[config.mk]
export PLATFORM = asap7
export DESIGN_NAME = branch_predictor
export DESIGN_NICKNAME = d
export VERILOG_FILES = /design/src/rtl/branch_predictor.sv
export SDC_FILE = /design/constraint.sdc
export NUM_CORES = 2
export LEC_CHECK = 0
export BUFFER_PORTS_ARGS = -buffer_cell BUFx2_ASAP7_75t_R
export CAP_MARGIN = 10
export CORE_UTILIZATION = 35
export CORNER = BC
export CTS_CLUSTER_SIZE = 8
export DETAILED_ROUTE_END_ITERATION = 7
export SYNTH_ARGS = -nofsm -noshare
export SYNTH_HDL_FRONTEND = slang
export SYNTH_SLANG_ARGS = --single-unit
[constraint.sdc]
# times in ps, capacitances in fF
create_clock -name clk -period 615 [get_ports clk]
set_input_delay 123 -clock clk [delete_from_list [all_inputs] [get_ports clk]]
set_output_delay 123 -clock clk [all_outputs]
set_load 2 [all_outputs]
[src/rtl/branch_predictor.sv]
// Direct-mapped BTB with a 2-bit direction counter per entry and saturating statistics.
// Lookup is combinational (zero latency); EX updates are always accepted and land on the next clk edge.
package riscv_defines;
    typedef enum logic [1:0] {
        NEXTPC_PLUS4  = 2'd0,
        NEXTPC_BRANCH = 2'd1,
        NEXTPC_JAL    = 2'd2,
        NEXTPC_JALR   = 2'd3
    } nextpc_mode_t;
endpackage

module branch_predictor
    import riscv_defines::*;
#(
    parameter int ENTRIES = 64,
    parameter int TAG_W   = 10,
    parameter int CNT_W   = 32
) (
    input  logic             clk,
    input  logic             rst_n,
    input  logic [31:0]      if_pc,
    output logic             pred_hit,
    output logic             pred_taken,
    output logic [31:0]      pred_target,
    input  logic             upd_valid,
    input  nextpc_mode_t     upd_mode,
    input  logic [31:0]      upd_pc,
    input  logic             upd_taken,
    input  logic [31:0]      upd_target,
    input  logic             upd_mispredict,
    output logic [CNT_W-1:0] stat_branches,
    output logic [CNT_W-1:0] stat_mispred
);
    localparam int IDX_W = $clog2(ENTRIES);
    localparam logic [CNT_W-1:0] STAT_MAX = '1;

    logic [ENTRIES-1:0] r_valid;
    logic [TAG_W-1:0]   r_tag    [ENTRIES];
    logic [31:0]        r_target [ENTRIES];
    logic [1:0]         r_cnt    [ENTRIES];
    logic [CNT_W-1:0]   r_stat_br;
    logic [CNT_W-1:0]   r_stat_mis;

    logic [IDX_W-1:0] w_if_idx;
    logic [TAG_W-1:0] w_if_tag;
    logic             w_if_hit;
    logic [IDX_W-1:0] w_upd_idx;
    logic [TAG_W-1:0] w_upd_tag;
    logic             w_upd_hit;
    logic             w_upd_acc;
    logic             w_upd_jal;
    logic             w_wr_en;
    logic [1:0]       w_new_cnt;
    logic [31:0]      w_new_target;
    logic             w_unused_pc;

    assign w_if_idx  = if_pc[IDX_W+1:2];
    assign w_if_tag  = if_pc[IDX_W+TAG_W+1:IDX_W+2];
    assign w_upd_idx = upd_pc[IDX_W+1:2];
    assign w_upd_tag = upd_pc[IDX_W+TAG_W+1:IDX_W+2];
    assign w_unused_pc = ^{if_pc, upd_pc};

    // Lookup reads only state registers; a same-cycle update is not bypassed.
    assign w_if_hit    = r_valid[w_if_idx] && (r_tag[w_if_idx] == w_if_tag);
    assign pred_hit    = w_if_hit;
    assign pred_taken  = w_if_hit && r_cnt[w_if_idx][1];
    assign pred_target = w_if_hit ? r_target[w_if_idx] : 32'd0;

    assign w_upd_acc = rst_n && upd_valid &&
                       ((upd_mode == NEXTPC_BRANCH) || (upd_mode == NEXTPC_JAL));
    assign w_upd_jal = (upd_mode == NEXTPC_JAL);
    assign w_upd_hit = r_valid[w_upd_idx] && (r_tag[w_upd_idx] == w_upd_tag);
    // A not-taken branch that misses never allocates.
    assign w_wr_en   = w_upd_acc && (w_upd_hit || w_upd_jal || upd_taken);

    always_comb begin
        w_new_cnt    = r_cnt[w_upd_idx];
        w_new_target = r_target[w_upd_idx];
        if (w_upd_jal) begin
            w_new_cnt    = 2'd3;
            w_new_target = upd_target;
        end else if (!w_upd_hit) begin
            w_new_cnt    = 2'd2;
            w_new_target = upd_target;
        end else if (upd_taken) begin
            w_new_target = upd_target;
            if (r_cnt[w_upd_idx] != 2'd3) begin
                w_new_cnt = r_cnt[w_upd_idx] + 2'd1;
            end
        end else if (r_cnt[w_upd_idx] != 2'd0) begin
            w_new_cnt = r_cnt[w_upd_idx] - 2'd1;
        end
    end

    always_ff @(posedge clk) begin
        if (w_wr_en) begin
            r_tag[w_upd_idx]    <= w_upd_tag;
            r_target[w_upd_idx] <= w_new_target;
            r_cnt[w_upd_idx]    <= w_new_cnt;
        end
    end

    always_ff @(posedge clk or negedge rst_n) begin
        if (!rst_n) begin
            r_valid    <= '0;
            r_stat_br  <= '0;
            r_stat_mis <= '0;
        end else begin
            if (w_wr_en) begin
                r_valid[w_upd_idx] <= 1'b1;
            end
            if (w_upd_acc && (r_stat_br != STAT_MAX)) begin
                r_stat_br <= r_stat_br + CNT_W'(1);
            end
            if (w_upd_acc && upd_mispredict && (r_stat_mis != STAT_MAX)) begin
                r_stat_mis <= r_stat_mis + CNT_W'(1);
            end
        end
    end

    assign stat_branches = r_stat_br;
    assign stat_mispred  = r_stat_mis;
endmodule

## Yosys cells after proc, flatten, opt, wreduce, memory -nomap -nowiden

Memory sizes are Yosys's and may differ from the RTL's.
Cells that the tools add are included.

| word-level totals | value |
|---|---|
| logic and storage cells | 54 |
| bits in registers | 128 |
| memories | 3 |
| RAM bits | 2816 |
| output and inout port bits | 98 |

| operators by class | value |
|---|---|
| $lt $le $gt $ge | 3 |
| eq/ne operators | 8 |
| reduce and logical (&&, ||, !) cells | 15 |
| bitwise gates (word level) | 1 |
| muxes and demuxes | 17 |
| add/subtract/negate cells | 4 |

Memory list:

| memory | words | bits a word | rd ports | clocked after memory_dff | write ports | RTL line | source |
|---|---|---|---|---|---|---|---|
| r_target | 64 | 32 | 1 | 0 | 1 | 39 | `logic [31:0] r_target [ENTRIES];` |
| r_tag | 64 | 10 | 2 | 0 | 1 | 38 | `logic [TAG_W-1:0] r_tag [ENTRIES];` |
| r_cnt | 64 | 2 | 2 | 0 | 1 | 40 | `logic [1:0] r_cnt [ENTRIES];` |

Operators with widths:

| kind | number |
|---|---|
| 32-bit two-way mux | 4 |
| 32-bit by 1-bit adder with 32-bit output (second input constant) | 2 |
| 32-bit inequality test (second input constant) | 2 |
| 64-bit OR | 1 |
| 10-bit equality test | 2 |
| 6-bit by 7-bit < comparator with 1-bit output (second input constant) | 2 |
| 1-bit binary-select mux with 6-bit select | 2 |
| 1-bit logical AND | 10 |
| 2-bit two-way mux | 5 |
| 1-bit demux with 6-bit select | 1 |
| 6-bit by 1-bit greater-or-equal comparator with 1-bit output (second input constant) | 1 |
| 1-bit two-way mux | 5 |
| 1-bit logical OR | 3 |
| 3-bit inequality test (second input constant) | 1 |
| 2-bit by 1-bit adder with 2-bit output (second input constant) | 1 |
| 2-bit by 1-bit equality test with 1-bit output (second input constant) | 1 |
| 2-bit equality test (second input constant) | 1 |
| 2-bit inequality test (second input constant) | 1 |
| 2-bit AND reduction | 1 |
| 2-bit nonzero test | 1 |
| 2-bit by 1-bit subtractor with 2-bit output (second input constant) | 1 |

## Depth between registers and ports, before layout

| logic depth | value |
|---|---|
| word-level depth | 9 |
| mapped depth | 17 |
| depth with buffers taken out | 10 |

## Worst setup path after synthesis

OpenSTA, ideal clock, no wires.

| path | value |
|---|---|
| kind | input -> output |
| start | in if_pc[2] |
| end | out pred_target[0] |
| path slack | 63.1 ps |
| data arrival time | 428.9 ps |
| data required time | 492.0 ps |
| path buffers | 5 |
| stages | 15 |
| cells stage by stage | BUFx3 > BUFx2 > BUFx3 > BUFx2 > NAND2x1 > OA211x2 > AO21x1 > OA21x2 > AO21x1 > OA21x2 > AO21x1 > XNOR2x2 > AND5x1 > BUFx2 > AND4x1 |

| between the ends | value |
|---|---|
| longest elaborated chain between the ends | 4 |
| elaborated cells on any way between the ends | 7 |

Ends and longest elaborated chain:

| what | RTL line | source |
|---|---|---|
| start, declared | 21 | `input logic [31:0] if_pc,` |
| memory read 64 x 10 bit / 1-bit binary-select mux with 6-bit select (equally long branches) | - |  |
| 10-bit equality test / 1-bit two-way mux (equally long branches) | 64 | `assign w_if_hit = r_valid[w_if_idx] && (r_tag[w_if_idx] == w_if_tag);` |
| 1-bit logical AND | 64 |  |
| 32-bit two-way mux * | 67 | `assign pred_target = w_if_hit ? r_target[w_if_idx] : 32'd0;` |
| end, declared | 24 | `output logic [31:0] pred_target,` |

Every way passes the cells marked *; elsewhere a longest branch is shown, timed or not. The select of a mux whose other input is x is not followed.

## Worst setup path after layout

| path | value |
|---|---|
| start | in if_pc[2] |
| end | out pred_target[4] |

The elaborated chain is that of the path after synthesis.

==> results.py <==
metrics = {
    "clock_network": {
        "ctsHoldBuffers": 0,
        "clk_pin_slew_worst_paths_ps": 9,
        "insertion_delay_ps": 118,
        "clk_path_buf_depth": 4,
        "numCtsBuffers": 405,
        "htree_levels": 5,
        "cts-root-buf": "BUFx16f",
        "clock_sinks": 2944,
        "cts_tree": "done",
    },
    "min_path": {
        "hold_end": "r_target[18][18]$_DFFE_PP_",
        "worstHoldStart": "upd_target[18]",
        "hp-class": "input port to register",
        "hold-path-cell-count": 2,
    },
    "synth": {
        "synth.distinct_cells": 53,
        "synth.top_cell.area_share": 0.363,
        "yosysWarnings": 1,
        "synthCells": 17500,
        "synth_compound_area_frac": 0.337,
        "yosysTopAreaCell": "DFFHQNx1",
        "yosys.area_share.simple": 0.192,
        "syn-cell-area_sq_mm": 0.00226,
        "synth_adder_area_share": 0.000116,
        "ys_async_sr_fraction": 0.0435,
        "synth_seq_area_share": 0.384,
        "synthTopCellsByArea": "DFFHQNx1, AO21x1, NOR2x1",
        "ys_seq_elements": 2944,
        "synthXorXnorAreaFrac": 0.00354,
        "synthFlopType": "DFFHQNx1",
        "syn_avg_cell_area_sq_um": 0.130,
        "synth_comb_area_leader": "compound AO/OA/AOI/OAI gates",
    },
    "timing": {
        "fmax_ghz": 1.58,
        "worst_slack_ps": -17.5,
        "period_needed_ps": 632,
        "min_period_over_period": 1.03,
        "hold_viol": 0,
        "setup_violations": 34,
        "drv_slew": 0,
        "finalClockSkew_ps": 16.8,
        "tightest_slew_ps": 304,
        "relSlewSlack": 0.0507,
        "rsz0062_at_grt": "yes",
        "tns_ps": -397,
    },
    "detailed_routing": {
        "vias_per_cell": 9.09,
        "ant_nets": 0,
        "drc_errors": 0,
        "finalWirelength_mm": 69.0,
        "drt_iter0_drc": 3945,
        "drt_pass1_iterations": 5,
        "wl_per_cell_um": 3.78,
        "vias": 166000,
    },
    "layout": {
        "diodes": 0,
        "area_growth_syn_to_layout_pct": 8.40,
        "fin_nets": 17300,
        "final_common_cell": "AO21x1",
        "layout-drive-gt1-share": 0.294,
        "finalNonFillerCells": 18300,
        "design_area_sq_mm": 0.00245,
        "fill_cells": 29100,
        "final_cell_mix": "AO21x1, DFFHQNx1, NOR2x1",
    },
    "worst_setup_path": {
        "rr_worst_depth": 11,
        "r2r_start": "r_tag[26][6]$_DFFE_PP_",
        "ff2ff_setup_slack_ps": 181,
        "cp-start-kind": "input port",
        "worstSetupEndpointType": "primary output",
        "path_max_fanout": 7,
        "arrival_ps": 509,
        "worstPathRequired_ps": 492,
        "r2r_end": "r_cnt[58][0]$_DFFE_PP_",
        "worstSetupPathType": "input port to primary output",
    },
    "power_and_ir_drop": {
        "p_leak_nw": 1640,
        "combPwrFrac": 0.116,
        "p_int_mw": 18.2,
        "p_switching_mw": 5.24,
        "p_per_area_mw_per_mm2": 9550,
        "seqPwrFrac": 0.358,
        "netSwitchingFraction": 0.224,
        "clkPwrFrac": 0.526,
        "irDropWorstVdd_uv": 5670,
    },
    "place": {
        "post-place-cells": 17700,
        "placed_area_sq_mm": 0.00225,
        "place.gp.congestion": 0.629,
        "dp.final_hpwl_mm": 44.5,
        "port_buffers": 168,
        "post-place-ws_ps": -13.5,
    },
    "status": {
        "status": "complete, but fails checks",
        "violations": "negative setup slack",
    },
    "run": {
        "drv_cap": 0,
    },
    "global_routing": {
        "grt_overflow": 0,
        "grt_max_degree": 98,
        "grt_first_pass_wirelength_mm": 94.6,
        "grt_pass1_vias": 139000,
        "grtUsageTotal": 0.115,
    },
    "floorplanning": {
        "fp.dieArea_sq_mm": 0.00679,
        "die_width_um": 82.4,
        "io_pins": 201,
        "die_y_um": 82.4,
        "core-area_sq_mm": 0.00644,
        "initial_core_util": 0.351,
        "rows": 297,
    },
}
[final cells by class]
cell class / count / area (sq um) / share of cell area
clock buffer: 449 / 177 / 0.0721
timing repair buffer: 1052 / 114 / 0.0466
tap: 1042 / 30.4 / 0.0124
multi-input combinational: 11700 / 1210 / 0.491
tie: 128 / 5.60 / 0.00228
sequential: 2944 / 870 / 0.354
clock inverter: 27 / 10.9 / 0.00446
inverter: 913 / 40.3 / 0.0164
[synth_stat cells, types with 33 or more instances]
cell type and n:
BUFx2 1600, OR4x1 57, AO21x1 3976, OA211x2 778
AOI22x1 45, DFFHQNx1 2816, AO211x2 539, OR3x1 369
AO221x1 47, XNOR2x2 49, OAI21x1 69, DFFASRHQNx1 128
BUFx3 171, OA21x2 719, AO32x1 68, NAND2x1 697
AOI211x1 248, INVx1 911, OA22x2 42, AO21x2 83
AND3x1 265, BUFx4f 33, AND2x2 999, BUFx6f 76
AND5x2 60, NOR2x1 2147, AOI21x1 122, OAI22x1 42
OR2x2 113
[state kept, by name (all words and copies together), names as in the netlist]
signal         count
r_target        2048
r_tag            640
r_cnt            128
r_valid           64
stat_branches     32
stat_mispred      32
[worst max-delay path, cell delays in order]
cell	delay, ps
BUFx12f	10
BUFx6f	16
BUFx12f	12
BUFx12f	20
NAND2x2	6
OA211x2	26
OA21x2	17
OR3x1	26
OA211x2	31
OR3x1	26
AOI21x1	10
OA222x2	27
AND5x2	38
BUFx6f	20
BUFx12f	14
BUFx12f	15
AND4x1	21
BUFx3	15
[power groups by stage]
stage	combinational [mW]	clock, mW	sequential, mW
2_1_floorplan	2.28	0	8.52
5_1_grt	2.81	12.7	8.40
3_5_place_dp	2.64	0	8.56
6_report	2.72	12.3	8.38
3_3_place_gp	2.63	0	8.56
4_1_cts	2.66	12.4	8.38
[layer usage]
layer  GRT usage  vias up  wire length [um]
M7      0.000379        -                35
M6       0.00113       12               110
M5        0.0212       61              1990
M4        0.0396     1333              8850
M3         0.224    11700             31700
M2         0.275    94000             26300
M1             -    58900                 -
[worst max-delay path by stage]
stage / start / endpoint
finish: if_pc[2] / pred_target[4]
CTS: if_pc[3] / pred_target[29]
global placement: if_pc[2] / pred_target[0]
global route: if_pc[2] / pred_target[4]
detailed placement: if_pc[2] / pred_target[0]
floorplan: if_pc[2] / pred_target[0]
[stage by stage]
stage	hold WS [ps]	power (mW)	utilization
finish	39.7	23.4	0.381
global route	29.5	23.9	0.381
CTS	10.2	23.4	0.379
detailed placement	39.0	11.2	0.350
global placement	39.0	11.2	0.350
floorplan	37.5	10.8	-
[cells by family (layout without fill, tap and decap cells)]
| logic type | Yosys count | count (layout) |
|---|---|---|
| adders and majority gates | 2 | 2 |
| AOI/OAI and AO/OA | 6872 | 6872 |
| xor gates and xnor gates | 50 | 50 |
| buffers and inverters | 2807 | 2441 |
| DFF | 2944 | 2944 |
| other | 1 | 128 |
| and+or+nand+nor | 4782 | 4782 |
[timing repair]
item / in CTS / in global routing
setup buffers: 1 / 49
hold endpoints to repair: 0 / 0
gates cloned: 6 / 23
endpoints found under the setup margin: 34 / 34
pin swaps: 6 / 45
gates resized for setup: 41 / 79
No activity file was read; power rests on OpenSTA's default activity.
